## src/rtl/noc_arb_pkg.sv

```systemverilog
// ============================================================================
// Module  : noc_arb_pkg
// Purpose : Shared word type, default width and round-robin search helper.
// Rev     : 1.0  initial release
// ============================================================================
`default_nettype none

package noc_arb_pkg;

  localparam int NOC_DATA_W  = 64;
  localparam int NOC_MAX_CPU = 16;

  typedef logic [NOC_DATA_W-1:0] noc_word_t;

  // Returns {found, index}: first set bit of vld_mask scanning from ptr, modulo n.
  function automatic logic [4:0] rr_next(input logic [3:0]  ptr,
                                         input logic [15:0] vld_mask,
                                         input int          n);
    logic [4:0] res;
    int         idx;
    res = '0;
    for (int k = 0; k < NOC_MAX_CPU; k++) begin
      idx = int'(ptr) + k;
      if (idx >= n) idx = idx - n;
      if (k < n && !res[4] && vld_mask[idx[3:0]]) res = {1'b1, idx[3:0]};
    end
    return res;
  endfunction

endpackage

`default_nettype wire

```

## src/rtl/noc_rr_pick.sv

```systemverilog
// ============================================================================
// Module  : noc_rr_pick
// Purpose : Combinational rotate-and-find-first over CPU_NB request bits.
// Rev     : 1.0  initial release
// ============================================================================
`default_nettype none

module noc_rr_pick
  import noc_arb_pkg::*;
#(
  parameter int CPU_NB = 4,
  parameter int SRC_W  = (CPU_NB > 1) ? $clog2(CPU_NB) : 1
) (
  input  logic [SRC_W-1:0]  rr_ptr,
  input  logic [CPU_NB-1:0] vld,
  output logic [SRC_W-1:0]  winner,
  output logic              found
);

  logic [15:0] mask;
  logic [3:0]  ptr;
  logic [4:0]  res;

  assign mask   = 16'(vld);
  assign ptr    = 4'(rr_ptr);
  assign res    = rr_next(ptr, mask, CPU_NB);
  assign winner = SRC_W'(res[3:0]);
  assign found  = res[4];

endmodule

`default_nettype wire

```

## src/rtl/noc_rr_arbiter.sv

```systemverilog
// ============================================================================
// Module  : noc_rr_arbiter
// Purpose : Round-robin merge of CPU_NB valid/ready streams into one registered
//           NOC stream. Per-source word counters exist when NOC_ARB_STATS_EN is defined.
// Rev     : 1.0  initial release
// ============================================================================
`default_nettype none

module noc_rr_arbiter
  import noc_arb_pkg::*;
#(
  parameter int CPU_NB = 4,
  parameter int DATA_W = NOC_DATA_W,
  parameter int SRC_W  = (CPU_NB > 1) ? $clog2(CPU_NB) : 1
) (
  input  logic                           clk,
  input  logic                           rst,
  input  logic [CPU_NB-1:0]              data_vld,
  output logic [CPU_NB-1:0]              data_rdy,
  input  logic [CPU_NB-1:0][DATA_W-1:0]  data,
  output logic                           out_vld,
  input  logic                           out_rdy,
  output logic [DATA_W-1:0]              out_data,
  output logic [SRC_W-1:0]               out_src
`ifdef NOC_ARB_STATS_EN
  ,
  output logic [CPU_NB-1:0][31:0]        txn_cnt
`endif
);

  logic [SRC_W-1:0] rr_ptr;
  logic [SRC_W-1:0] winner;
  logic             found;
  logic             can_load;
  logic             load;

  noc_rr_pick #(
    .CPU_NB (CPU_NB),
    .SRC_W  (SRC_W)
  ) u_pick (
    .rr_ptr (rr_ptr),
    .vld    (data_vld),
    .winner (winner),
    .found  (found)
  );

  assign can_load = !out_vld || out_rdy;
  // Held off during reset so no requester sees a handshake the register will drop.
  assign load     = !rst && can_load && found;

  generate
    for (genvar i = 0; i < CPU_NB; i++) begin : g_rdy
      assign data_rdy[i] = load && (winner == SRC_W'(i));
    end
  endgenerate

  always_ff @(posedge clk or posedge rst) begin
    if (rst) begin
      out_vld  <= 1'b0;
      out_data <= '0;
      out_src  <= '0;
      rr_ptr   <= '0;
    end else if (load) begin
      out_vld  <= 1'b1;
      out_data <= data[winner];
      out_src  <= winner;
      rr_ptr   <= (winner == SRC_W'(CPU_NB - 1)) ? '0 : winner + 1'b1;
    end else if (out_rdy) begin
      out_vld  <= 1'b0;
    end
  end

`ifdef NOC_ARB_STATS_EN
  always_ff @(posedge clk or posedge rst) begin
    if (rst) begin
      txn_cnt <= '0;
    end else if (out_vld && out_rdy) begin
      txn_cnt[out_src] <= txn_cnt[out_src] + 32'd1;
    end
  end
`endif

endmodule

`default_nettype wire

```

## config.mk

```make
export PLATFORM = ihp-sg13g2
export DESIGN_NAME = noc_rr_arbiter
export DESIGN_NICKNAME = d
export VERILOG_FILES = /design/src/rtl/noc_arb_pkg.sv /design/src/rtl/noc_rr_pick.sv /design/src/rtl/noc_rr_arbiter.sv
export SDC_FILE = /design/constraint.sdc
export NUM_CORES = 1
export LEC_CHECK = 0
export ABC_CLOCK_PERIOD_IN_PS = 4300
export BUFFER_PORTS_ARGS = -buffer_cell sg13g2_buf_2
export CAP_MARGIN = 20
export CORE_AREA = 18 18 147 150
export CTS_CLUSTER_DIAMETER = 80
export DETAILED_ROUTE_END_ITERATION = 16
export DIE_AREA = 0 0 165 168
export MAX_ROUTING_LAYER = Metal4
export PLACE_DENSITY = 0.85
export SYNTH_ARGS = -nofsm -noshare
export SYNTH_HDL_FRONTEND = slang
export SYNTH_HIERARCHICAL = 1
export SYNTH_SLANG_ARGS = --single-unit
```

## constraint.sdc

```tcl
create_clock -name clk -period 4.3 [get_ports clk]
set_input_delay 0.86 -clock clk [delete_from_list [all_inputs] [get_ports clk]]
set_output_delay 0.86 -clock clk [all_outputs]
set_load 0.02 [all_outputs]
```

## ihp-sg13g2_excerpts/config.mk

```make
# Excerpt of ihp-sg13g2/config.mk
# A value set with ?= is a default, which the design's own settings replace.
export DONT_USE_CELLS += \
sg13g2_lgcp_1 \
sg13g2_sighold \
sg13g2_slgcp_1 \
sg13g2_dfrbp_2
export IO_PLACER_V ?= Metal2
export IO_PLACER_H ?= Metal3
export MIN_ROUTING_LAYER    ?= Metal2
export MAX_ROUTING_LAYER    ?= Metal5
```

## ihp-sg13g2_excerpts/tech.lef

```lef
# Excerpt of ihp-sg13g2/lef/sg13g2_tech.lef
LAYER Metal2
  TYPE ROUTING ;
  DIRECTION VERTICAL ;
  PITCH 0.48 ;
  WIDTH 0.20 ;
END Metal2
LAYER Metal3
  TYPE ROUTING ;
  DIRECTION HORIZONTAL ;
  PITCH 0.42 ;
  WIDTH 0.20 ;
END Metal3
LAYER Metal4
  TYPE ROUTING ;
  DIRECTION VERTICAL ;
  PITCH 0.48 ;
  WIDTH 0.20 ;
END Metal4
LAYER Metal5
  TYPE ROUTING ;
  DIRECTION HORIZONTAL ;
  PITCH 0.42 ;
  WIDTH 0.20 ;
END Metal5
# Excerpt of ihp-sg13g2/lef/sg13g2_stdcell.lef
SITE CoreSite
  CLASS CORE ;
  SIZE 0.48 BY 3.78 ;
END CoreSite
```

## ihp-sg13g2_excerpts/setRC.tcl

```tcl
# Excerpt of ihp-sg13g2/setRC.tcl
# kohm/um and pF/um, for estimates until the routed wires are extracted.
set_layer_rc -layer Metal2 -resistance 2.53519E-03 -capacitance 1.69121E-04
set_layer_rc -layer Metal3 -resistance 1.54329E-03 -capacitance 1.82832E-04
set_layer_rc -layer Metal4 -resistance 6.31424E-04 -capacitance 1.66454E-04
set_layer_rc -layer Metal5 -resistance 6.84051E-04 -capacitance 8.57431E-05
set_wire_rc -signal -resistance 2.07259E-03 -capacitance 1.73072E-04
set_wire_rc -clock -resistance 2.48603E-03 -capacitance 1.44812E-04
```

## ihp-sg13g2_excerpts/cells.lib

```liberty
/* Excerpt of the cell library that the flow read, with its values unchanged. Cells: for some kinds
   of gate, the type with the most instances after synthesis of run 1. It also covers part of the
   worst setup path after synthesis of run 1. Delay tables are given for some arcs of that path.
   Other cells, attributes and tables are omitted. */
/* ihp-sg13g2/lib/sg13g2_stdcell_typ_1p20V_25C.lib */
library (sg13g2_stdcell_typ_1p20V_25C) {
  delay_model : table_lookup;
  capacitive_load_unit (1,pf);
  leakage_power_unit : "1pW";
  time_unit : "1ns";
  voltage_unit : "1V";
  nom_temperature : 25;
  nom_voltage : 1.2;
  operating_conditions (sg13g2_stdcell_typ_1p20V_25C) {
    process : 1;
    temperature : 25;
    voltage : 1.2;
  }
  lu_table_template (TIMING_DELAY_7x7ds1) {
    variable_1 : input_net_transition;
    variable_2 : total_output_net_capacitance;
  }
  cell (sg13g2_buf_16) {
    area : 45.36;
    pin (X) {
      direction : "output";
      function : "A";
      timing () {
        related_pin : "A";
        timing_sense : positive_unate;
        timing_type : combinational;
        cell_rise (TIMING_DELAY_7x7ds1) {
          index_1 ("0.0186, 0.0966, 0.174, 0.3294, 0.6408, 1.263, 2.5074");
          index_2 ("0.001, 0.3744, 0.624, 1.0368, 1.728, 2.88, 4.8");
          values ( \
            "0.0559696, 0.129942, 0.174003, 0.246122, 0.366899, 0.567565, 0.901839", \
            "0.09361, 0.168776, 0.212744, 0.284899, 0.405533, 0.606663, 0.940961", \
            "0.118026, 0.195208, 0.238981, 0.311206, 0.431669, 0.632459, 0.966917", \
            "0.153532, 0.234971, 0.278392, 0.350112, 0.470125, 0.670778, 1.00496", \
            "0.20233, 0.294003, 0.336776, 0.408536, 0.527923, 0.72739, 1.06152", \
            "0.267844, 0.375442, 0.419163, 0.490642, 0.60992, 0.808407, 1.14129", \
            "0.357741, 0.487835, 0.534002, 0.609052, 0.728364, 0.926306, 1.25873" \
          );
        }
      }
    }
    pin (A) {
      direction : "input";
      capacitance : 0.0170499;
      rise_capacitance : 0.0173358;
      fall_capacitance : 0.016764;
    }
  }
  cell (sg13g2_buf_8) {
    area : 23.5872;
    cell_leakage_power : 692.69;
    pin (X) {
      direction : "output";
      function : "A";
    }
    pin (A) {
      direction : "input";
      capacitance : 0.00856578;
      rise_capacitance : 0.00870885;
      fall_capacitance : 0.00842272;
    }
  }
  cell (sg13g2_dfrbpq_1) {
    area : 48.9888;
    cell_leakage_power : 510.516;
    pin (Q) {
      direction : "output";
      function : "IQ";
    }
    pin (CLK) {
      direction : "input";
      capacitance : 0.00276968;
      rise_capacitance : 0.00296935;
      fall_capacitance : 0.00253673;
    }
    pin (D) {
      direction : "input";
      capacitance : 0.00141962;
      rise_capacitance : 0.00140953;
      fall_capacitance : 0.00142972;
    }
    pin (RESET_B) {
      direction : "input";
      capacitance : 0.00508666;
      rise_capacitance : 0.00509659;
      fall_capacitance : 0.00507838;
    }
    ff (IQ,IQN) {
      clear : "RESET_B'";
      clocked_on : "CLK";
      next_state : "D";
    }
  }
  cell (sg13g2_inv_1) {
    area : 5.4432;
    pin (Y) {
      direction : "output";
      function : "!(A)";
      timing () {
        related_pin : "A";
        timing_sense : negative_unate;
        timing_type : combinational;
        cell_fall (TIMING_DELAY_7x7ds1) {
          index_1 ("0.0186, 0.0966, 0.174, 0.3294, 0.6408, 1.263, 2.5074");
          index_2 ("0.001, 0.0234, 0.039, 0.0648, 0.108, 0.18, 0.3");
          values ( \
            "0.0198838, 0.0721482, 0.106608, 0.163526, 0.258838, 0.417664, 0.68239", \
            "0.0396842, 0.11785, 0.155482, 0.21366, 0.309006, 0.467732, 0.732414", \
            "0.0504068, 0.151895, 0.196172, 0.259858, 0.357974, 0.517016, 0.781368", \
            "0.0639681, 0.20284, 0.259958, 0.33725, 0.447722, 0.613551, 0.87889", \
            "0.0825663, 0.278092, 0.355484, 0.457674, 0.59548, 0.788178, 1.07181", \
            "0.10692, 0.382434, 0.493138, 0.633677, 0.820791, 1.06594, 1.40599", \
            "0.138582, 0.518518, 0.678865, 0.883179, 1.1421, 1.4823, 1.92415" \
          );
        }
      }
    }
    pin (A) {
      direction : "input";
      capacitance : 0.00286745;
      rise_capacitance : 0.0029192;
      fall_capacitance : 0.00281571;
    }
  }
  cell (sg13g2_mux2_1) {
    area : 18.144;
    cell_leakage_power : 246.339;
    pin (X) {
      direction : "output";
      function : "(!S*A0)+(S*A1)";
    }
    pin (A0) {
      direction : "input";
      capacitance : 0.00278055;
      rise_capacitance : 0.00282301;
      fall_capacitance : 0.00273808;
    }
    pin (A1) {
      direction : "input";
      capacitance : 0.00288461;
      rise_capacitance : 0.0029269;
      fall_capacitance : 0.00284232;
    }
    pin (S) {
      direction : "input";
      capacitance : 0.00505031;
      rise_capacitance : 0.00509659;
      fall_capacitance : 0.00500403;
    }
  }
  cell (sg13g2_nor3_1) {
    area : 9.072;
    pin (Y) {
      direction : "output";
      function : "!(A+B+C)";
      timing () {
        related_pin : "A";
        timing_sense : negative_unate;
        timing_type : combinational;
        cell_rise (TIMING_DELAY_7x7ds1) {
          index_1 ("0.0186, 0.0966, 0.174, 0.3294, 0.6408, 1.263, 2.5074");
          index_2 ("0.001, 0.0234, 0.039, 0.0648, 0.108, 0.18, 0.3");
          values ( \
            "0.0767666, 0.275602, 0.412142, 0.637529, 1.01487, 1.64369, 2.69153", \
            "0.10234, 0.302984, 0.439952, 0.666129, 1.04405, 1.67329, 2.72087", \
            "0.117871, 0.324683, 0.461865, 0.68812, 1.06613, 1.6956, 2.74491", \
            "0.138629, 0.36402, 0.503558, 0.730314, 1.10864, 1.73853, 2.78774", \
            "0.162883, 0.429912, 0.579687, 0.813857, 1.19485, 1.82446, 2.87327", \
            "0.189889, 0.530382, 0.701577, 0.958264, 1.3575, 1.99605, 3.04455", \
            "0.23146, 0.67351, 0.885641, 1.18532, 1.63072, 2.31122, 3.38852" \
          );
        }
      }
    }
    pin (A) {
      direction : "input";
      capacitance : 0.00301098;
      rise_capacitance : 0.00297013;
      fall_capacitance : 0.00305182;
    }
    pin (B) {
      direction : "input";
      capacitance : 0.00302226;
      rise_capacitance : 0.00301265;
      fall_capacitance : 0.00303188;
    }
    pin (C) {
      direction : "input";
      capacitance : 0.00289876;
      rise_capacitance : 0.00297618;
      fall_capacitance : 0.00282134;
    }
  }
}
```

======== Word level (Yosys, flattened, before mapping) ========
Index checks and enable logic that the tools add are counted.
word-level totals
  register bits after elaboration ......... 69
  word-level logic and storage cells ...... 62
operators by class
  add/sub/neg operators ................... 8
  magnitude comparators ................... 9
  equality and inequality tests ........... 3
  muxes and demuxes ....................... 21
  reductions and logical operators ........ 17
operator list
  cell                 count
  $bmux 64 s2          1
  $ge 32x4->1 const B  3
  $mux 64              1
  $lt 4x5->1 const B   4
  $mux 5               4
  $bmux 1 s4           4
  $mux 4               4
  $sub 4x4->4 const B  3
  $logic_and 1x1->1    9
  $add 2x2->3 const B  2
  $mux 1               6
  $logic_not 1->1      5
  $eq 2x2->1 const B   2
  $sub 2x3->4 const B  1
  $add 2x1->3 const B  1
  $ge 2x3->1 const B   1
  $lt 2x3->1 const B   1
  $add 2x1->2 const B  1
  $eq 2x1->1 const B   1
  $logic_not 2->1      1
  $mux 2               1
  $reduce_bool 2->1    1
  $logic_or 1x1->1     1

======== Longest topological paths before layout ========
Gate-level depths: netlist of run 1.
  word-level depth ........................ 16
  mapped depth ............................ 8
  gate-level depth less buffers ........... 5

======== Cells and area by module ========
The synthesis of run 1 kept the hierarchy.
by module, submodules not included
  module          times used  cells each  area each (µm²)
  noc_rr_arbiter  1           237         7725.7
  noc_rr_pick     1           14          136.1

======== Worst setup path after synthesis of run 1 ========
No wires, ideal clock.
  path type ............................... input -> output
  from .................................... in data_vld[0]
  to ...................................... out data_rdy[1]
  arrival time ............................ 1.741 ns
  path slack .............................. 1.699 ns
  cell stages on the path ................. 7
  path through ............................ mux2_1 -> a221oi_1 -> buf_8 -> buf_16 -> buf_8 -> inv_1 -> nor3_1
between the ends
  cells in the longest elaborated chain, start to end .. 14
  elaborated cells on any way between the ends .. 21
  those cells by class .................... eq/ne (1); mux (12); reduce/logical (8)
RTL lines
  item                          RTL line              source
  start: declaration            noc_rr_arbiter.sv:18  input logic [CPU_NB-1:0] data_vld,
  $bmux 1 s4                    noc_arb_pkg.sv:25     if (k < n && !res[4] && vld_mask[idx[3:0]]) res = {1'b1, idx[3:0]};
  $mux 1 (not written as such)  noc_arb_pkg.sv:25
  $mux 5                        noc_arb_pkg.sv:25
  $logic_not 1->1               noc_arb_pkg.sv:25
  $logic_and 1x1->1             noc_arb_pkg.sv:25
  $mux 5                        noc_arb_pkg.sv:25
  $logic_not 1->1               noc_arb_pkg.sv:25
  $logic_and 1x1->1             noc_arb_pkg.sv:25
  $mux 5                        noc_arb_pkg.sv:25
  $logic_not 1->1               noc_arb_pkg.sv:25
  $logic_and 1x1->1             noc_arb_pkg.sv:25
  $mux 5 (*)                    noc_arb_pkg.sv:25
  net winner[0]                 noc_rr_arbiter.sv:32  logic [SRC_W-1:0] winner;
  $eq 2x1->1 (*)                noc_rr_arbiter.sv:53  assign data_rdy[i] = load && (winner == SRC_W'(i));
  $logic_and 1x1->1 (*)         noc_rr_arbiter.sv:53
  end: declaration              noc_rr_arbiter.sv:19  output logic [CPU_NB-1:0] data_rdy,
The timed path passes the listed nets; every way through them passes the cells marked *. The select of a mux whose other input is x is not followed.

======== Worst setup path in the final report of run 1 ========
  from .................................... in data_vld[0]
  to ...................................... out data_rdy[0]
between the ends
  cells in the longest elaborated chain, start to end .. 14
  elaborated cells on any way between the ends .. 21
  those cells by class .................... mux (12); reduce/logical (9)
RTL lines
  item                          RTL line
  $bmux 1 s4                    noc_arb_pkg.sv:25
  $mux 1 (not written as such)  noc_arb_pkg.sv:25
  $mux 5                        noc_arb_pkg.sv:25
  $logic_not 1->1               noc_arb_pkg.sv:25
  $logic_and 1x1->1             noc_arb_pkg.sv:25
  $mux 5                        noc_arb_pkg.sv:25
  $logic_not 1->1               noc_arb_pkg.sv:25
  $logic_and 1x1->1             noc_arb_pkg.sv:25
  $mux 5                        noc_arb_pkg.sv:25
  $logic_not 1->1               noc_arb_pkg.sv:25
  $logic_and 1x1->1             noc_arb_pkg.sv:25
  $mux 5 (*)                    noc_arb_pkg.sv:25
  net winner[1]                 noc_rr_arbiter.sv:32
  $logic_not 2->1 (*)           noc_rr_arbiter.sv:53
  $logic_and 1x1->1 (*)         noc_rr_arbiter.sv:53
Marked as above.

======== Cells and area after synthesis of run 1, for the excerpt's cell types ========
instances and area
  cell              count  area (µm²)
  dfrbpq_1          69     3380.2
  mux2_1            69     1251.9
  buf_8             9      212.3
  buf_16            5      226.8
  inv_1             5      27.2
  nor3_1            2      18.1
  other types (14)  92     2745.2
  total             251    7861.8

======== Worst setup path after synthesis of run 1, arc by arc ========
No wires, ideal clock.
start of the path
  path type ............................... input -> output
  arrival at the input port ............... 0.8600 ns
arc by arc
  cell      arc    edges       slew at the input (ns)  load (pF)  cell delay (ns)  output arrival (ns)
  mux2_1    A0->X  fall->fall  0.0000                  0.0029     0.0960           0.9560
  a221oi_1  B1->Y  fall->rise  0.0346                  0.0087     0.1702           1.1263
  buf_8     A->X   rise->rise  0.1772                  0.0512     0.1395           1.2658
  buf_16    A->X   rise->rise  0.0451                  0.0972     0.0879           1.3537
  buf_8     A->X   rise->rise  0.0389                  0.0614     0.0894           1.4431
  inv_1     A->Y   rise->fall  0.0443                  0.0083     0.0463           1.4895
  nor3_1    A->Y   fall->rise  0.0363                  0.0200     0.2516           1.7410
at the end point
  arrival time ............................ 1.7410 ns
  data required time ...................... 3.4400 ns
  path slack .............................. 1.6990 ns

==> summary.md, run 1 <==
| Metric | Value |
|---|---|
| Run status | `complete, but fails checks` |
| Failing checks | `fanout limit` |
| Min Tclk post-route | `between 2 and 3 ns` |
| Largest net degree at the start of global routing | `17` |
| Worst-path maximum fanout | `8` |
| Routed WL | `22,700 um` |
| Core Region | `~17,000 um2` |
| Total Routing Usage GR | `0.147` |
| Switching Fraction | `0.268` |
| Final setup fails | `0` |
| Fin crit share | `0.658` |
| Htree depth | `4` |
| Final #Nets | `slightly below 900` |
| Max_cap viols | `0` |
| Wire length on Metal2 | `approximately 12,000 um` |
| Fmax | `approximately 350 MHz` |
| Worst VDD drop | `between 2000 and 2500 uV` |
| Seq pwr share | `0.427` |
| Reg-to-Reg Start | `rr_ptr[1]` |
| Site Rows | `34` |
| DP Wirelength | `20,000 um` |
| DR iter-0 viols | `191` |
| Avg WL per Cell | `between 30 and 40 um` |
| Max_slew headroom | `0.838` |
| Hold depth | `2` |
| Clk_skew | `roughly 0.0056 ns` |
| Root buf cell | `buf_4` |
| Max Buffers Root-to-Sink | `2` |
| Synth unique cells | `20` |
| Syn_area_per_cell | `31.3 um2` |
| Placer Congestion | `approximately 0.84` |
| Leakage | `438 nW` |
| Sinks on Clock Net | `between 60 and 70` |
| RSZ-0062 raised after global routing | `no` |
| Clock power frac | `0.141` |
| Reg2Reg Depth | `7` |
| Crit end category | `output pin` |
| Congestion Overflow GR | `0` |
| R2r endpoint | `out_data[8]` |
| Setup TNS | `0 ns` |
| Ports | `roughly 330` |
| First-pass GRT wire length | `32,200 um` |
| Area grow syn2layout | `41.0%` |
| CTS tree | `built` |
| Number of global-route vias before repair | `~4,100` |
| Yosys warning count | `4` |
| Tap cells | `0` |
| Wire length on Metal4 | `462 um` |
| Final hold vios | `0` |
| Cells after Synth | `roughly 250` |
| Hold_sp | `out_vld` |
| Via density | `slightly below 6` |
| DRC viols | `0` |
| Metal3 WL post-DR | `a little over 10,000 um` |
| Sequential fraction of the synthesis area | `0.430` |
| Starting Density | `0.476` |
| First drt pass iteration count | `4` |
| P_sw | `0.880 mW` |
| IO Port Bufs | `333` |
| Final Core Density | `0.671` |
| WHS Endpoint | `out_vld` |
| Logic pwr share | `0.432` |
| CP Class | `input pin to output pin` |
| Cell Area, Synth | `7860 um2` |
| Post-detailed-route count of antenna-violating nets | `0` |
| Fillers | `approximately 750` |
| CTS Hold Buffers Added | `0` |
| Height of the chip | `~170 um` |
| Die area | `27,700 um2` |
| Clock slew at reported path FFs | `~0.03 ns` |
| Internal cell power | `2.40 mW` |
| Pwr dens | `around 300 nW/um2` |
| Worst Hold Class | `flop to flop` |
| Clk Latency, worst-skew pair | `between 0.3 and 0.4 ns` |
| Critical path arrival | `between 1.5 and 2 ns` |
| Yosys reg bits | `between 60 and 70` |
| Post_cts resized | `0` |
| Reg2reg setup slack | `about 2.2 ns` |
| Initial antenna violation count | `0` |
| CP Launch Type | `input pin` |
| Max-fanout violation count | `1` |
| Vias | `~3,600` |
| Share of cells above drive strength 1 | `0.563` |
| Die width | `165 um` |
| Post-CTS setup repair buffer count | `0` |
| Max Slew Vio Count | `0` |
| Worst-margin pin slew | `a little over 0.4 ns` |
| Critical Path RT | `roughly 3.4 ns` |
| CTS Buf Count | `17` |
| Syn Nets | `514` |
| # diodes | `0` |
## synthesized netlist by cell type
master    number  area share
buf_8          9       0.027
buf_16         5       0.029
nand2b_2       2      0.0037
o21ai_1        1      0.0012
and2_1         1      0.0012
buf_2          7      0.0081
and3_1         2      0.0032
mux4_1        64        0.31
inv_1          5      0.0035
nor3_1         2      0.0023
nand2b_1       3      0.0035
dfrbpq_1      69        0.43
xor2_1         1      0.0018
nor2b_2        1      0.0016
mux2_1        69        0.16
a221oi_1       1      0.0018
or4_1          1      0.0018
buf_4          3      0.0055
nand2_1        1     0.00092
a21oi_1        4      0.0046
## through the flow
step / setup WS (ns) / instances / instance area (um2) / power (mW) / hold slack (ns)
6_report: 1.47 / 629 / 11100 / 3.28 / 0.302
5_1_grt: 1.37 / 629 / 11100 / 3.43 / 0.327
4_1_cts: 1.49 / 629 / 11100 / 3.30 / 0.306
3_5_place_dp: 1.49 / 601 / 10600 / 2.83 / 0.302
3_3_place_gp: 1.54 / 601 / 10600 / 2.80 / 0.291
2_1_floorplan: 1.70 / 251 / 7860 / 2.41 / 0.307
## power groups by stage
stage          clock network (mW)  registers [mW]  logic (mW)
2_1_floorplan                   0            1.57       0.848
3_3_place_gp                    0            1.40        1.39
3_5_place_dp                    0            1.41        1.43
4_1_cts                     0.471            1.41        1.43
5_1_grt                     0.502            1.43        1.49
6_report                    0.462            1.40        1.42
## kinds of logic (layout without fill, tap and decap cells)
| logic type | Yosys count | in the layout | share of synthesized area |
|---|---|---|---|
| buffers and inverters | 29 | 407 | 0.0729 |
| DFF | 69 | 69 | 0.430 |
| muxes | 133 | 133 | 0.469 |
| and+or+nand+nor | 13 | 13 | 0.0182 |
| AOI/OAI and AO/OA | 6 | 6 | 0.00762 |
| xor gates and xnor gates | 1 | 1 | 0.00185 |
## worst max path at each step
stage | start | to | cells after the start | slack (ns)
floorplan | data_vld[0] | data_rdy[1] | 7 | 1.70
global placement | data_vld[0] | data_rdy[0] | 7 | 1.54
detailed placement | data_vld[0] | data_rdy[0] | 7 | 1.49
CTS | data_vld[0] | data_rdy[0] | 7 | 1.49
global route | data_vld[0] | data_rdy[0] | 7 | 1.37
finish | data_vld[0] | data_rdy[0] | 7 | 1.47
## area by class of cell
type | instances | area [um2] | area share
Clock buffer | 17 | 392 | 0.0353
Clock inverter | 11 | 59.9 | 0.00540
Inverter | 5 | 27.2 | 0.00245
Multi-Input combinational cell | 153 | 3910 | 0.352
Sequential cell | 69 | 3380 | 0.305
Timing Repair Buffer | 374 | 3320 | 0.299
## routing by layer
| layer | GRT usage | up-vias | part of all wire |
|---|---|---|---|
| Metal4 | 0.00161 | 0 | 0.020 |
| Metal2 | 0.261 | 1697 | 0.53 |
| Metal3 | 0.173 | 66 | 0.45 |
| Metal1 | - | 1886 | - |
| Metal5 | - | - | 0 |
## sequential cells by signal (all words and copies together) (netlist names)
signal	cells
rr_ptr	2
out_vld	1
out_src	2
out_data	64
## layout by cell type (no fill, tap or decap), drive strengths merged
| master | n |
|---|---|
| a21oi | 4 |
| a221oi | 1 |
| and2 | 1 |
| and3 | 2 |
| buf | 391 |
| dfrbpq | 69 |
| inv | 16 |
| mux2 | 69 |
| mux4 | 64 |
| nand2 | 1 |
| nand2b | 5 |
| nor2b | 1 |
| nor3 | 2 |
| o21ai | 1 |
| or4 | 1 |
| xor2 | 1 |
## worst max-delay path, stage by stage
cell and delay [ns]:
buf_2 0.08, a21oi_1 0.07, o21ai_1 0.09, a21oi_1 0.22, buf_1 0.26, nor3_1 0.22
buf_2 0.16
No activity file was read; power rests on OpenSTA's default activity.
==> run 2, diff against run 1 <==
Settings changed: ABC_CLOCK_PERIOD_IN_PS 4300 to 2700, CORE_AREA 18 18 147 150 to 18 18 153 156, DIE_AREA 0 0 165 168 to 0 0 171 174, PLACE_DENSITY 0.85 to 0.78.
Clock period 4.3 ns to 2.7 ns, I/O delays scaled along.
==> summary.md, run 2 (synthesized netlist as in run 1, its figures left out) <==
| Metric | Value |
|---|---|
| First drt pass iteration count | `4 (unchanged)` |
| CTS Buf Count | `17 (unchanged)` |
| Max stage delay on crit path | `0.31 ns (+0.05 ns)` |
| Leakage | `541 nW (+23%)` |
| Max Buffers Root-to-Sink | `2 (unchanged)` |
| Commonest non-fill, non-tap cells in the layout | `338 x buf_2, 69 x mux2_1, 69 x dfrbpq_1` |
| Core Region | `18,300 um2 (+11%)` |
| Ports | `334 (unchanged)` |
| Clk_skew | `0.00235 ns (-0.00320 ns)` |
| Vias | `3,671 (+0.60%)` |
| IO Port Bufs | `333 (unchanged)` |
| Commonest non-fill, non-tap cell in the layout | `buf_2` |
| Clock slew at reported path FFs | `0.03 ns (about the same)` |
| Most flops, register | `out_data` |
| Worst VDD drop | `4410 uV (+120%)` |
| Post_cts resized | `0 (unchanged)` |
| Largest regs | `out_data x64, out_src x2, rr_ptr x2` |
| Final #Nets | `885 (+0.23%)` |
| Top cell family by delay on the critical path | `buffers and inverters` |
| Avg WL per Cell | `35.7 um (-1.1%)` |
| Failing checks | `fanout limit` |
| Via density | `5.82 (+0.28%)` |
| CP Launch Type | `input pin` |
| DRC viols | `0 (unchanged)` |
| Worst setup margin | `0.582 ns (-0.889 ns)` |
| Max_cap viols | `0 (unchanged)` |
| Pwr dens | `470 nW/um2 (+59%)` |
| Sinks on Clock Net | `69 (unchanged)` |
| Worst Hold Class | `flop to flop` |
| Post-CTS setup repair buffer count | `0 (unchanged)` |
| Slowest-stage cell, CP | `a21oi_1` |
| Place WS | `0.397 ns (-1.09 ns)` |
| Site Rows | `36 (+5.9%)` |
| Crit end category | `output pin` |
| Number of global-route vias before repair | `4,113 (+0.69%)` |
| Area grow syn2layout | `41.3%` |
| Tap cells | `0 (unchanged)` |
| Critical-path cell list | `buf_2 > a21oi_1 > o21ai_1 > a21oi_1 > buf_1 > nor3_1 > buf_2` |
| Routed WL | `22,500 um (-0.78%)` |
| Die area | `29,800 um2 (+7.3%)` |
| Max_slew headroom | `0.846 (+0.00774)` |
| Min Tclk post-route | `2.12 ns` |
| Max reg flops | `64 (unchanged)` |
| Setup TNS | `0 ns (unchanged)` |
| Worst-path maximum fanout | `7 (-1)` |
| Final setup fails | `0 (unchanged)` |
| Initial antenna violation count | `0 (unchanged)` |
| CTS Hold Buffers Added | `0 (unchanged)` |
| Total Routing Usage GR | `0.135 (-0.0123)` |
| Largest net degree at the start of global routing | `17 (unchanged)` |
| Worst-margin pin slew | `0.387 ns (-0.0194 ns)` |
| DR iter-0 viols | `137 (-28%)` |
| Clk Latency, worst-skew pair | `0.33 ns (about the same)` |
| Fin crit share | `0.784` |
| Htree depth | `4 (unchanged)` |
| Starting Density | `0.430 (-0.0457)` |
| Final Cell Area | `11,100 um2 (+0.20%)` |
| Fmax | `472 MHz` |
| Final hold vios | `0 (unchanged)` |
| Placer Congestion | `0.837 (+0.11%)` |
| Critical path arrival | `1.58 ns (-0.39 ns)` |
| Share of cells above drive strength 1 | `0.567 (+0.00456)` |
| Critical Path RT | `2.16 ns (-1.28 ns)` |
| Post-DP Area | `10,700 um2 (+0.20%)` |
| First-pass GRT wire length | `32,000 um (-0.58%)` |
| Die width | `171 um (+3.6%)` |
| Max Slew Vio Count | `0 (unchanged)` |
| Bufs and invs on worst path | `3 (unchanged)` |
| RSZ-0062 raised after global routing | `no` |
| CTS tree | `built` |
| # diodes | `0 (unchanged)` |
| Post-detailed-route count of antenna-violating nets | `0 (unchanged)` |
| Max-fanout violation count | `1 (unchanged)` |
| Root buf cell | `buf_4` |
| DP Wirelength | `19,500 um (-2.4%)` |
| CP Class | `input pin to output pin` |
| Congestion Overflow GR | `0 (unchanged)` |
| Height of the chip | `174 um (+3.6%)` |
| Run status | `complete, but fails checks` |
==> run 2: layer usage <==
metal | vias to the layer above | routed length, um | track usage
Metal1 | 1892 | - | -
Metal2 | 1720 | 12100 | 0.240
Metal3 | 59 | 10100 | 0.157
Metal4 | 0 | 336 | 0.00194
Metal5 | - | 0 | -
==> run 2: through the flow <==
step	instances	hold WS [ns]	power [mW]	utilization
2_1_floorplan	251	0.307	3.85	-
3_3_place_gp	603	0.284	4.46	0.583
3_5_place_dp	603	0.293	4.50	0.583
4_1_cts	631	0.302	5.26	0.607
5_1_grt	631	0.324	5.45	0.607
6_report	631	0.301	5.22	0.607
==> run 2: worst paths after layout <==
check / startpoint / end / slack, ns / cells past startpoint
worst max-delay path: data_vld[0] / data_rdy[0] / 0.58 / 7
worst min-delay path: out_vld / out_vld / 0.30 / 2
worst max register to register: rr_ptr[1] / out_data[24] / 0.72 / 7
worst min register to register: out_vld / out_vld / 0.30 / 2
max in group asynchronous: rst / out_data[61] / 1.60 / 5
min in group asynchronous: rst / out_data[44] / 0.57 / 3
==> run 2: layout make-up <==
class	instances	area, um2
fill	913	7180
multi-input combinational	153	3910
inverter	5	27.2
clock buffer	17	392
timing repair buffer	376	3340
sequential	69	3380
clock inverter	11	59.9
==> run 2: power by group <==
group / switching (mW) / internal, mW
clock network: 0.286 / 0.458
logic: 0.943 / 1.31
registers: 0.167 / 2.06
==> run 2: worst min-delay path: cells and delay by family, from the launching register on <==
family / cells / cell delay, ns
simple gates: 2 / 0.08
flops: 1 / 0.19
==> run 3, diff against run 2 <==
Settings changed: ABC_AREA set to 1, ABC_CLOCK_PERIOD_IN_PS 2700 to 1900, CORE_AREA 18 18 153 156 to 18 18 171 174, DIE_AREA 0 0 171 174 to 0 0 189 192, PLACE_DENSITY 0.78 to 0.74.
Clock period 2.7 ns to 1.9 ns, I/O delays scaled along.
==> summary.md, run 3 <==
| Metric | Value |
|---|---|
| Max-fanout violation count | `1 (unchanged)` |
| Post-detailed-route count of antenna-violating nets | `0 (unchanged)` |
| Yosys reg bits | `69 (unchanged)` |
| Failing checks | `fanout limit, setup timing` |
| Area grow syn2layout | `42.3%` |
| WHS Endpoint | `out_src[0]` |
| Ports | `334 (unchanged)` |
| Fin Hold WS | `0.301 ns (+0.000504 ns)` |
| Routed WL | `30,800 um (+37%)` |
| Hold depth | `2 (unchanged)` |
| Fin crit share | `1.01` |
| Largest regs | `out_data x64, out_src x2, rr_ptr x2` |
| Final Core Density | `0.591 (-0.0166)` |
| Htree depth | `4 (unchanged)` |
| Via density | `5.23 (-10%)` |
| CP startpoint | `rr_ptr[0]` |
| Share of cells above drive strength 1 | `0.389 (-0.178)` |
| Site Rows | `41 (+14%)` |
| Largest net degree at the start of global routing | `17 (unchanged)` |
| DR iter-0 viols | `289 (+110%)` |
| Most flops, register | `out_data` |
| Synth top area share | `0.344 (-0.0858)` |
| Max_slew headroom | `0.906 (+0.0601)` |
| Final hold vios | `0 (unchanged)` |
| Congestion Overflow GR | `0 (unchanged)` |
| Max stage delay on crit path | `0.24 ns (-0.07 ns)` |
| Clk_skew | `0.00410 ns (+0.00175 ns)` |
| Initial antenna violation count | `0 (unchanged)` |
| Critical Path RT | `1.52 ns (-0.64 ns)` |
| Run status | `complete, but fails checks` |
| Synth unique cells | `23 (+15%)` |
| Max reg flops | `64 (unchanged)` |
| Crit end category | `output pin` |
| CTS tree | `built` |
| Worst-path maximum fanout | `5 (-2)` |
| Critical path arrival | `1.53 ns (-0.05 ns)` |
| Cell Area, Synth | `9820 um2 (+25%)` |
| Min Tclk post-route | `between 1.5 and 2 ns` |
| Post-DP Area | `12,900 um2 (+21%)` |
| Syn Nets | `1,050 (+100%)` |
| Wire length on Metal4 | `895 um (+170%)` |
| CP Launch Type | `flop` |
| CTS Hold Buffers Added | `0 (unchanged)` |
| Tap cells | `0 (unchanged)` |
| Worst Hold Class | `flop to flop` |
| Root buf cell | `buf_8` |
| Hold_sp | `out_src[0]` |
| Yosys warning count | `4 (unchanged)` |
| First-pass GRT wire length | `45,900 um (+44%)` |
| Final Cell Area | `14,000 um2 (+26%)` |
| DRC viols | `0 (unchanged)` |
| Placer Congestion | `0.782 (-6.6%)` |
| Critical-path cell list | `buf_1 > xor2_1 > nand2_2 > nand2_1 > nand2_1 > nand3_1 > nand2_2 > buf_1 > nor2_2 > nor2b_2 > buf_8` |
| Final #Nets | `1,474 (+67%)` |
| Syn_area_per_cell | `12.5 um2 (-60%)` |
| Reg-to-Reg Start | `rr_ptr[0]` |
| Slowest-stage cell, CP | `dfrbpq_2` |
| Wire length on Metal2 | `15,300 um (+27%)` |
| Cells after Synth | `787 (+210%)` |
| Height of the chip | `192 um (+10%)` |
| IO Port Bufs | `333 (unchanged)` |
| Vias | `6,379 (+74%)` |
| R2r endpoint | `out_data[46]` |
| Final setup fails | `2 (+2)` |
| Predominant post-synthesis flop cell | `dfrbpq_1` |
| Starting Density | `0.415 (-0.0146)` |
| Total Routing Usage GR | `0.156 (+0.0211)` |
| CTS Buf Count | `17 (unchanged)` |
| CP Class | `flop to output pin` |
| # diodes | `0 (unchanged)` |
| Metal3 WL post-DR | `14,600 um (+45%)` |
| Die width | `189 um (+11%)` |
| Top-count cell post-synth | `nand3_1` |
| Reg2Reg Depth | `15 (+8)` |
| Sinks on Clock Net | `69 (unchanged)` |
| Worst setup margin | `-0.0139 ns (-0.596 ns)` |
| Avg WL per Cell | `25.3 um (-29%)` |
| Core Region | `23,700 um2 (+29%)` |
| Clk Latency, worst-skew pair | `0.29 ns (-0.04 ns)` |
| RSZ-0062 raised after global routing | `yes` |
| Synth top area cells | `dfrbpq_1 34%, nand3_1 18%, nand2_1 13%` |
| DP Wirelength | `26,300 um (+35%)` |
| Max_cap viols | `0 (unchanged)` |
| Synth cell count leaders | `193 x nand3_1, 178 x nand2_1, 144 x nor2_1, 69 x dfrbpq_1, 38 x nor2b_1` |
| Number of global-route vias before repair | `6,796 (+65%)` |
| Reg2reg setup slack | `0.13 ns (-0.59 ns)` |
| Clock slew at reported path FFs | `0.03 ns (about the same)` |
| Max Buffers Root-to-Sink | `2 (unchanged)` |
| Area leader, netlist | `dfrbpq_1` |
| First drt pass iteration count | `4 (unchanged)` |
| Worst-margin pin slew | `0.236 ns (-0.151 ns)` |
| Sequential fraction of the synthesis area | `0.344 (-0.0858)` |
| Fmax | `around 520 MHz` |
| Die area | `36,300 um2 (+22%)` |
| Commonest non-fill, non-tap cells in the layout | `353 x buf_2, 193 x nand3_1, 170 x nand2_1` |
| Commonest non-fill, non-tap cell in the layout | `buf_2` |
| Max Slew Vio Count | `0 (unchanged)` |
-- run 3: cell types whose count changed after synthesis, sizes merged, moves of 33 or more --
cell | previous run | this run
mux2 | 69 | 0
nand3 | 0 | 193
nor2 | 0 | 179
nor2b | 1 | 38
buf | 24 | 57
mux4 | 64 | 0
nand2 | 1 | 212
-- run 3: worst max path at each step --
stage / to / cells past startpoint
2_1_floorplan: out_data[0] / 1
3_3_place_gp: out_data[24] / 16
3_5_place_dp: out_data[56] / 17
4_1_cts: data_rdy[3] / 13
5_1_grt: data_rdy[0] / 11
6_report: data_rdy[0] / 11
-- run 3: per-layer routing --
metal / global-route usage / part of all wire / vias up
Metal4: 0 / 0.029 / 0
Metal5: - / 0 / -
Metal2: 0.264 / 0.50 / 2805
Metal1: - / - / 3431
Metal3: 0.192 / 0.47 / 143
-- run 3: metrics by stage --
step	instances	setup slack, ns	TNS, ns
floorplan	787	0.108	0
global placement	1180	0.0297	0
detailed placement	1180	0.0193	0
CTS	1216	-0.00867	-0.0103
global route	1220	-0.138	-0.429
finish	1220	-0.0139	-0.0229
-- run 3: kinds of logic (layout without fill, tap and decap cells) --
family | Yosys count | in the layout | share of synthesized area
flops | 69 | 69 | 0.344
xor+xnor | 2 | 2 | 0.00296
buf+inv | 72 | 505 | 0.104
simple gates | 637 | 637 | 0.542
compound gates | 7 | 7 | 0.00646
-- run 3: area by class of cell --
| type | count | area, um2 |
|---|---|---|
| clock buffers | 17 | 749 |
| clock inverters | 11 | 59.9 |
| fillers | 1359 | 9680 |
| inverters | 15 | 118 |
| multi-input cells | 646 | 5460 |
| flip-flops and latches | 69 | 3380 |
| repair buffers | 462 | 4210 |
-- run 3: critical path: cells and delay by family (launching register included) --
family | cells | cell delay, ns
AND/OR/NAND/NOR | 7 | 0.58
buffers and inverters | 3 | 0.29
flip-flops | 1 | 0.24
XOR/XNOR | 1 | 0.16
-- run 3: timing repair --
action | in CTS | in global routing
setup buffers | 8 | 4
gates resized for setup | 7 | 29
endpoints found under the setup margin | 4 | 14
pin swaps | 3 | 11
Power of run 3 is not shown: default switching activity piles up to over one toggle a cycle in this logic, so the estimate is an artifact.
